===== config.mk =====
export PLATFORM = asap7
export DESIGN_NAME = tmr_err_collector
export DESIGN_NICKNAME = d
export VERILOG_FILES = /design/src/rtl/tmr_err_collector.sv
export SDC_FILE = /design/constraint.sdc
export NUM_CORES = 1
export LEC_CHECK = 0
export BUFFER_PORTS_ARGS = -buffer_cell BUFx4_ASAP7_75t_R
export CAP_MARGIN = 10
export CORE_MARGIN = 2
export CORE_UTILIZATION = 54
export CORNER = WC
export DETAILED_ROUTE_END_ITERATION = 7
export PLACE_DENSITY_LB_ADDON = 0.15
export REMOVE_ABC_BUFFERS = 1
export SLEW_MARGIN = 10
export SYNTH_ARGS = -nofsm -noshare
export SYNTH_HDL_FRONTEND = slang
export SYNTH_SLANG_ARGS = --single-unit

===== constraint.sdc =====
# times in ps, capacitances in fF
create_clock -name clk_i -period 420 [get_ports clk_i]
set_input_delay 0 -clock clk_i [delete_from_list [all_inputs] [get_ports clk_i]]
set_output_delay 0 -clock clk_i [all_outputs]
set_load 5 [all_outputs]

===== src/rtl/tmr_err_collector.sv =====
// Error aggregation behind the TMR voter sinks. Produces sticky per-source status,
// a saturating event counter, the first offender and an alarm, with a req/ack clear.
module tmr_err_collector #(
    parameter int unsigned NUM_SRC = 4,
    parameter int unsigned CNT_W   = 8,
    parameter int unsigned THRESH  = 3,
    localparam int unsigned FirstW = (NUM_SRC > 1) ? $clog2(NUM_SRC) : 1
) (
    input  logic                clk_i,
    input  logic                rst_ni,
    input  logic [NUM_SRC-1:0]  err_i,
    input  logic                clr_req_i,
    output logic                clr_ack_o,
    output logic [NUM_SRC-1:0]  status_o,
    output logic [CNT_W-1:0]    cnt_o,
    output logic [FirstW-1:0]   first_src_o,
    (* tmrx_error_sink *)
    output logic                err_o,
    output logic                alarm_o
);

    localparam logic [CNT_W-1:0] CntMax    = {CNT_W{1'b1}};
    localparam logic [CNT_W-1:0] ThreshVal = CNT_W'(THRESH);

    typedef enum logic [1:0] {StIdle, StLatched, StClear} state_e;

    state_e               state_q, state_d;
    logic [NUM_SRC-1:0]   status_q, status_d;
    logic [CNT_W-1:0]     cnt_q, cnt_d;
    logic [FirstW-1:0]    first_q, first_d;
    logic                 ack_q, ack_d;
    logic [FirstW-1:0]    low_idx;
    logic                 any_err;

    assign any_err = |err_i;

    // Scan downwards so the lowest set index wins.
    always_comb begin
        low_idx = '0;
        for (int i = int'(NUM_SRC) - 1; i >= 0; i--) begin
            if (err_i[i]) begin
                low_idx = FirstW'(i);
            end
        end
    end

    always_comb begin
        state_d  = state_q;
        status_d = status_q;
        cnt_d    = cnt_q;
        first_d  = first_q;
        ack_d    = 1'b0;
        unique case (state_q)
            StIdle: begin
                if (any_err) begin
                    status_d = err_i;
                    cnt_d    = CNT_W'(1);
                    first_d  = low_idx;
                    state_d  = StLatched;
                end else if (clr_req_i) begin
                    state_d = StClear;
                    ack_d   = 1'b1;
                end
            end
            StLatched: begin
                status_d = status_q | err_i;
                if (any_err && (cnt_q != CntMax)) begin
                    cnt_d = cnt_q + CNT_W'(1);
                end
                if (clr_req_i) begin
                    state_d = StClear;
                    ack_d   = 1'b1;
                end
            end
            StClear: begin
                // Clear first, then treat this cycle's errors as a fresh IDLE capture.
                if (any_err) begin
                    status_d = err_i;
                    cnt_d    = CNT_W'(1);
                    first_d  = low_idx;
                    state_d  = StLatched;
                end else begin
                    status_d = '0;
                    cnt_d    = '0;
                    first_d  = '0;
                    state_d  = StIdle;
                end
            end
            default: begin
                status_d = '0;
                cnt_d    = '0;
                first_d  = '0;
                state_d  = StIdle;
            end
        endcase
    end

    always_ff @(posedge clk_i or negedge rst_ni) begin
        if (!rst_ni) begin
            state_q  <= StIdle;
            status_q <= '0;
            cnt_q    <= '0;
            first_q  <= '0;
            ack_q    <= 1'b0;
        end else begin
            state_q  <= state_d;
            status_q <= status_d;
            cnt_q    <= cnt_d;
            first_q  <= first_d;
            ack_q    <= ack_d;
        end
    end

    assign clr_ack_o   = ack_q;
    assign status_o    = status_q;
    assign cnt_o       = cnt_q;
    assign first_src_o = first_q;
    assign err_o       = |status_q;
    assign alarm_o     = (cnt_q >= ThreshVal);

endmodule


# Yosys cells after proc, flatten, opt, wreduce, memory -nomap -nowiden
# Cells that the tools add are included.
# totals
output_inout_bits	17
word_cells	41
inputBits	7
register_bits	17
# op_classes
addsub	1
n_mux	21
eq_ne	5
n_reduce_logical	6
n_lt_le_gt_ge	1
bitwise	2
# op_table
operator	count
8-bit case mux with 3 select lines	1
2-bit two-way mux	8
8-bit two-way mux	2
2-bit case mux with 3 select lines	2
4-bit case mux with 3 select lines	1
8-bit by 1-bit adder with 8-bit output (second input constant)	1
8-bit by 2-bit >= comparator with 1-bit output (second input constant)	1
4-bit two-way mux	2
8-bit != test (second input constant)	1
4-bit OR reduction	2
1-bit two-way mux	4
2-bit != test (second input constant)	2
4-bit bitwise OR	1
2-bit AND reduction	2
2-bit by 1-bit == test with 1-bit output (second input constant)	1
2-bit == test (second input constant)	1
2-bit logical NOT	1
1-bit case mux with 2 select lines	1
1-bit logical AND	1
1-bit inverter	1

# Longest topological paths before layout
# Gate-level depths: netlist of the first run.
# logic_depth
ltp_word	6
mapped_depth	5

# Worst setup path before layout of the first run
# Ideal clock, no wire load.
# synth_timing
path_kind	reg-to-reg
start	reg cnt_q[3], in the netlist cnt_o[3]
end	reg cnt_q[0], in the netlist cnt_o[0]
slack_ps	44.8
arrival_time_ps	334.3
t_required_ps	379.1
path_stages_with_launch	6
setup_ps	40.9
synth_period_minus_slack_ps	375.2
n_path_buf	1
cell_sequence	DFFASRHQNx1 -> OR5x1 -> OA21x2 -> BUFx6f -> XNOR2x2 -> OAI21x1
# synth_between
elab_chain_cells	4
# synth_rtl
element	line_no	source
start, declared	29	logic [CNT_W-1:0] cnt_q, cnt_d;
start signal, assigned	108	cnt_q <= cnt_d;
8-bit != test	67	if (any_err && (cnt_q != CntMax)) begin
1-bit logical AND	67	
2-bit != test (no source line)	-	
2-bit AND reduction (no source line)	-	
# No other way between the ends.
# A chain may end at the register's enable or synchronous reset.

# Worst setup path in the final report of the first run
# layout_timing
start	reg cnt_q[1], in the netlist cnt_o[1]
end	reg cnt_q[7], in the netlist cnt_o[7]
# layout_between
elab_chain_cells	4
# layout_rtl
element
parallel branches: the longest is 4 deep, another holds 8-bit by 1-bit adder with 8-bit output
# Several ways; the timed one is not identified. The select of a mux whose other input is x is not followed.

==> flow_summary.ini, run 1 <==
[status]
outcome = finished, final reports clean

[timing]
final_hold_viol_count = 0
rsz0062_at_grt = no
min_period_ps = 368
fmax_mhz = 2710
max_slew.worst_pin.slew_ps = 113
drv_slew = 0
whs_ps = 6.06
maxSlewHeadroom_pct = 64.7
period_share_pct = 87.7
tns_ps = 0
skew_ps = 2.67
setup_violations = 0

[die]
dieArea_um2 = 82.5
fp.dieH_um = 9.08
die_x_um = 9.08
core_um2 = 24.4
rows = 18
initial_utilization_pct = 57.2
num_io_pins = 24

[critical_path]
crit_top_cell = OR4x1
slowest_delay_ps = 126
path_buf_inv = 0
worstPathCellList = OR4x1 -> OR4x1 -> OAI21x1 -> AND3x1
r2r_cells = 4
cp_top_family = simple AND/OR/NAND/NOR gates
cp-start-kind = flip-flop
critPathKind = reg -> reg
crit_arrival_ps = 411
critPathMaxFanout = 6
cp.required_ps = 463
path_depth = 4
end_kind = flip-flop
crit_slowest_cell = DFFASRHQNx1

[power_and_ir_drop]
p_leak_nw = 203
peakVddDrop_uv = 4190
power_density_nw_per_um2 = 9320

[run]
maxCapViolCount = 0

[yosys]
synth_top_area_share_pct = 43.5
syn-cell-area_um2 = 14.0
synth_cell_types = 27
ys.flop_type = DFFASRHQNx1
synth-seq-cells = 16
syn_inst = 107
synth_area_leaders = DFFASRHQNx1 43%, INVx1 7.8%, AND4x1 5.1%
avgSynthCellArea_um2 = 0.130
ys_seq_area_share_pct = 43.5
yosysWarnings = 1
synthArstFlopShare_pct = 100
synth_top_area_cell = DFFASRHQNx1

[clocking]
cts.sink_count = 16
cts.path.max_buffers = 2
cts_setup_buffers = 0
clkTransAtPathRegs_ps = 43
insertion_delay_ps = 62
cts_resized = 0
cts_tree = built
root_buffer = BUFx2
numCtsBuffers = 3
htree_levels = 1
cts_hold_buf = 9

[placed_design]
place_hpwl_um = 233
routabilityCongestion = 0.514
dp.cells = 183
place_area_um2 = 18.1
io_buffers = 23

[layout]
area_growth_pct = 35.8
final_common_cell = INVx1
finalNetCount = 168
final_core_util_pct = 77.7
fin_area_um2 = 19.0
drive_gt1_share_pct = 34.0
final_cell_mix = 25 x INVx1, 23 x BUFx4, 18 x BUFx2
fin_cells = 195
diodes = 0

[detailed_routing]
vias_per_cell = 6.03
drc = 0
dr.pass1.iters = 3
vias = 1175
drt_iter0_drc = 76
postRouteWirelength_um = 297
antenna_left = 0
wl_per_cell_um = 1.52

[grt]
grt_pass1_vias = 1080
grt_pass1_wl_um = 498
grt-ovfl-total = 0
grt_max_degree = 17
grt.total_usage_pct = 4.73

[min_path]
worstHoldPathType = in -> reg
hold_depth = 3
-- report_power, final --
part	switching [mW]	leakage, nW	total (mW)	internal [mW]
Clock	0.0104	2.83	0.0161	0.00576
Sequential	0.00989	34.9	0.0544	0.0445
Combinational	0.0587	166	0.106	0.0472
Total	0.0790	203	0.177	0.0974
-- registers in the layout, indices dropped and copies added (netlist names) --
| signal | cells |
|---|---|
| state_q | 1 |
| clr_ack_o | 1 |
| first_src_o | 2 |
| status_o | 4 |
| cnt_o | 8 |
-- worst paths after layout --
kind,startpoint,endpoint,slack [ps]
worst max-delay path,cnt_o[1],cnt_o[7],52
worst min-delay path,err_i[0],status_o[0],6
worst max register to register,cnt_o[1],cnt_o[7],52
worst min register to register,first_src_o[1],first_src_o[1],108
max in group asynchronous,rst_ni,first_src_o[0],369
min in group asynchronous,rst_ni,cnt_o[4],14
-- cell type report --
| cell class | instances | area [um2] |
|---|---|---|
| repair buffers | 38 | 3.44 |
| multi-input cells | 61 | 6.39 |
| flip-flops and latches | 16 | 6.07 |
| inverters | 25 | 1.09 |
| tie cells | 16 | 0.700 |
| well taps | 36 | 1.05 |
| clock buffers | 3 | 0.219 |
| fillers | 129 | 5.45 |
-- cells in the mapped netlist, types with 2 or more instances --
library cell and number:
AOI21x1 2, OAI21x1 4, AND3x1 4, DFFASRHQNx1 16, OR2x2 4, OA211x2 2, OR5x1 2, NAND2x1 4
OR3x1 2, INVx1 25, AO21x1 6, OA21x2 4, OAI22x1 3, BUFx2 3, AND4x1 7, OR4x1 5
NOR2x1 4
-- per-layer routing --
metal | up-vias | wire (um) | GRT usage, %
M1 | 458 | - | -
M2 | 620 | 108 | 10.3
M3 | 82 | 141 | 8.74
M4 | 15 | 33 | 2.04
M5 | 0 | 14 | 2.12
M6 | 0 | 0 | 0
M7 | - | 0 | 0
-- worst min-delay path: stages --
cell and delay [ps]:
BUFx2 23, BUFx4 40, AO22x1 33
-- stage by stage --
stage               power (mW)  setup WS, ps
floorplan                0.128          21.6
global placement         0.158          59.0
detailed placement       0.159          53.9
CTS                      0.177          53.4
global route             0.184          41.3
finish                   0.177          51.6
-- kinds of logic after synthesis --
logic type / share of synthesized area (%)
other: 0.313
AO/OA/AOI/OAI: 21.4
buffers and inverters: 10.4
flip-flops: 43.5
AND/OR/NAND/NOR: 23.2
XOR/XNOR: 1.15
Power figures use the tool's default switching activity.
==> run 2, diff against run 1 <==
--- a/config.mk
+++ b/config.mk
@@ -7,8 +7,9 @@
 export LEC_CHECK = 0
 export BUFFER_PORTS_ARGS = -buffer_cell BUFx4_ASAP7_75t_R
 export CAP_MARGIN = 10
+export CORE_ASPECT_RATIO = 0.6
 export CORE_MARGIN = 2
-export CORE_UTILIZATION = 54
+export CORE_UTILIZATION = 40
 export CORNER = WC
 export DETAILED_ROUTE_END_ITERATION = 7
 export PLACE_DENSITY_LB_ADDON = 0.15
==> run 2 against run 1 <==
  * Routed wire length rose by 7.7%
  * Final area rose by 0.69%
  * Total power rose by 4.1%
  * Largest cell class unchanged
==> flow_summary.ini, run 2 (synthesized netlist as in run 1, its figures left out) <==
[status]
outcome = finished, final reports clean

[critical_path]
crit_slowest_cell = DFFASRHQNx1
critPathKind = reg -> reg
cp.required_ps = 459
critPathMaxFanout = 6
slowest_delay_ps = 128
cp_top_family = simple AND/OR/NAND/NOR gates
cp-startpoint = cnt_o[1]
worstPathCellList = OR4x1 -> OR4x1 -> OAI21x1 -> AND3x1
crit_top_cell = OR4x1
cp-start-kind = flip-flop
crit_arrival_ps = 419
r2r-start = cnt_o[1]
path_buf_inv = 0
end_kind = flip-flop

[timing]
final_hold_viol_count = 0
period_share_pct = 90.6
whs_ps = 4.20
fmax_mhz = 2630
min_period_ps = 381
rsz0062_at_grt = no
max_slew.worst_pin.slew_ps = 109
skew_ps = 6.68
maxSlewHeadroom_pct = 65.8
setup_violations = 0
tns_ps = 0
drv_slew = 0

[detailed_routing]
wl_m2_um = 140
wl_per_cell_um = 1.66
top_layer = M5
postRouteWirelength_um = 320
vias = 1171
drt_iter0_drc = 14
antenna_left = 0
vias_per_cell = 6.07
m3_length_um = 138
drc = 0
dr.pass1.iters = 2
m4_length_um = 27

[grt]
grt-ovfl-total = 0
grt_pass1_wl_um = 528
grt_max_degree = 17
grt_pass1_vias = 1054
grt.total_usage_pct = 4.05

[die]
num_io_pins = 24
core_um2 = 32.7
rows = 16
fp.dieH_um = 8.57
dieArea_um2 = 99.7
die_x_um = 11.6
initial_utilization_pct = 42.7

[power_and_ir_drop]
p_sw_mw = 0.0800
p_int_mw = 0.104
p_total_mw = 0.184
seq_power_share_pct = 29.6
combPwrFrac_pct = 57.7
pwr-share-clk_pct = 12.7
peakVddDrop_uv = 1850
netSwitchingFraction_pct = 43.5
p_leak_nw = 208
power_density_nw_per_um2 = 9630

[layout]
area_growth_pct = 36.8
final_cell_mix = 25 x INVx1, 23 x BUFx4, 19 x BUFx2
finalNetCount = 169
diodes = 0
largest_reg_flops = 8
final_common_cell = INVx1
drive_gt1_share_pct = 34.8

[min_path]
worstHoldStart = err_i[0]
worstHoldPathType = in -> reg

[clocking]
insertion_delay_ps = 66
cts.sink_count = 16
numCtsBuffers = 3
root_buffer = BUFx2
clkTransAtPathRegs_ps = 47
htree_levels = 1
cts.path.max_buffers = 2
cts_tree = built

[placed_design]
io_buffers = 23
place_hpwl_um = 253
routabilityCongestion = 0.545

[run]
maxCapViolCount = 0
==> run 2: changes by cell type in the layout (fill, tap and decap cells not counted) <==
cell   before  now
BUFx2      18   19
BUFx8       0    1
==> run 2: per-stage QoR <==
step	util [%]	setup slack [ps]	instances	instance area, um2
finish	58.4	39.5	193	19.1
global route	58.4	27.5	193	19.1
global placement	55.0	56.6	179	18.0
floorplan	-	21.6	118	14.2
CTS	58.4	40.8	193	19.1
detailed placement	55.0	49.6	179	18.0
==> run 2: worst paths after layout <==
path	to	depth (start not counted)	slack [ps]
worst max-delay path	cnt_o[7]	4	39
worst min-delay path	status_o[0]	3	4
worst max register to register	cnt_o[7]	4	39
worst min register to register	first_src_o[1]	2	108
max in group asynchronous	status_o[2]	4	371
min in group asynchronous	cnt_o[1]	4	14
==> run 2: cell type report <==
type,count,area [um2]
clock buffer,4,0.394
inverter,25,1.09
fill,195,13.6
timing repair buffer,39,3.51
sequential,16,6.07
tie,16,0.700
multi-input combinational,61,6.39
tap,32,0.933
==> run 2: metal layers <==
| layer | global-route usage (%) | vias to the layer above |
|---|---|---|
| M1 | - | 461 |
| M2 | 9.69 | 633 |
| M3 | 6.85 | 59 |
| M4 | 2.20 | 18 |
| M5 | 1.18 | 0 |
| M6 | 0 | 0 |
| M7 | 0 | - |
==> run 2: power by group through the flow <==
stage / combinational (mW) / sequential [mW] / clock, mW
6_report: 0.106 / 0.0544 / 0.0234
3_3_place_gp: 0.105 / 0.0551 / 0
2_1_floorplan: 0.0708 / 0.0573 / 0
5_1_grt: 0.111 / 0.0555 / 0.0252
3_5_place_dp: 0.105 / 0.0555 / 0
4_1_cts: 0.108 / 0.0545 / 0.0239
==> run 2: timing repair <==
action / 4_1_cts / 5_1_grt
setup buffers: 0 / 0
gates resized for setup: 0 / 0
hold buffers: 10 / 0
endpoints found under the hold margin: 23 / 0
==> run 2: worst register-to-register path: cells and delay by family, from the launching register on <==
family          cells  stage delay [ps]
simple gates        3              203
flops               1              128
compound gates      1               22
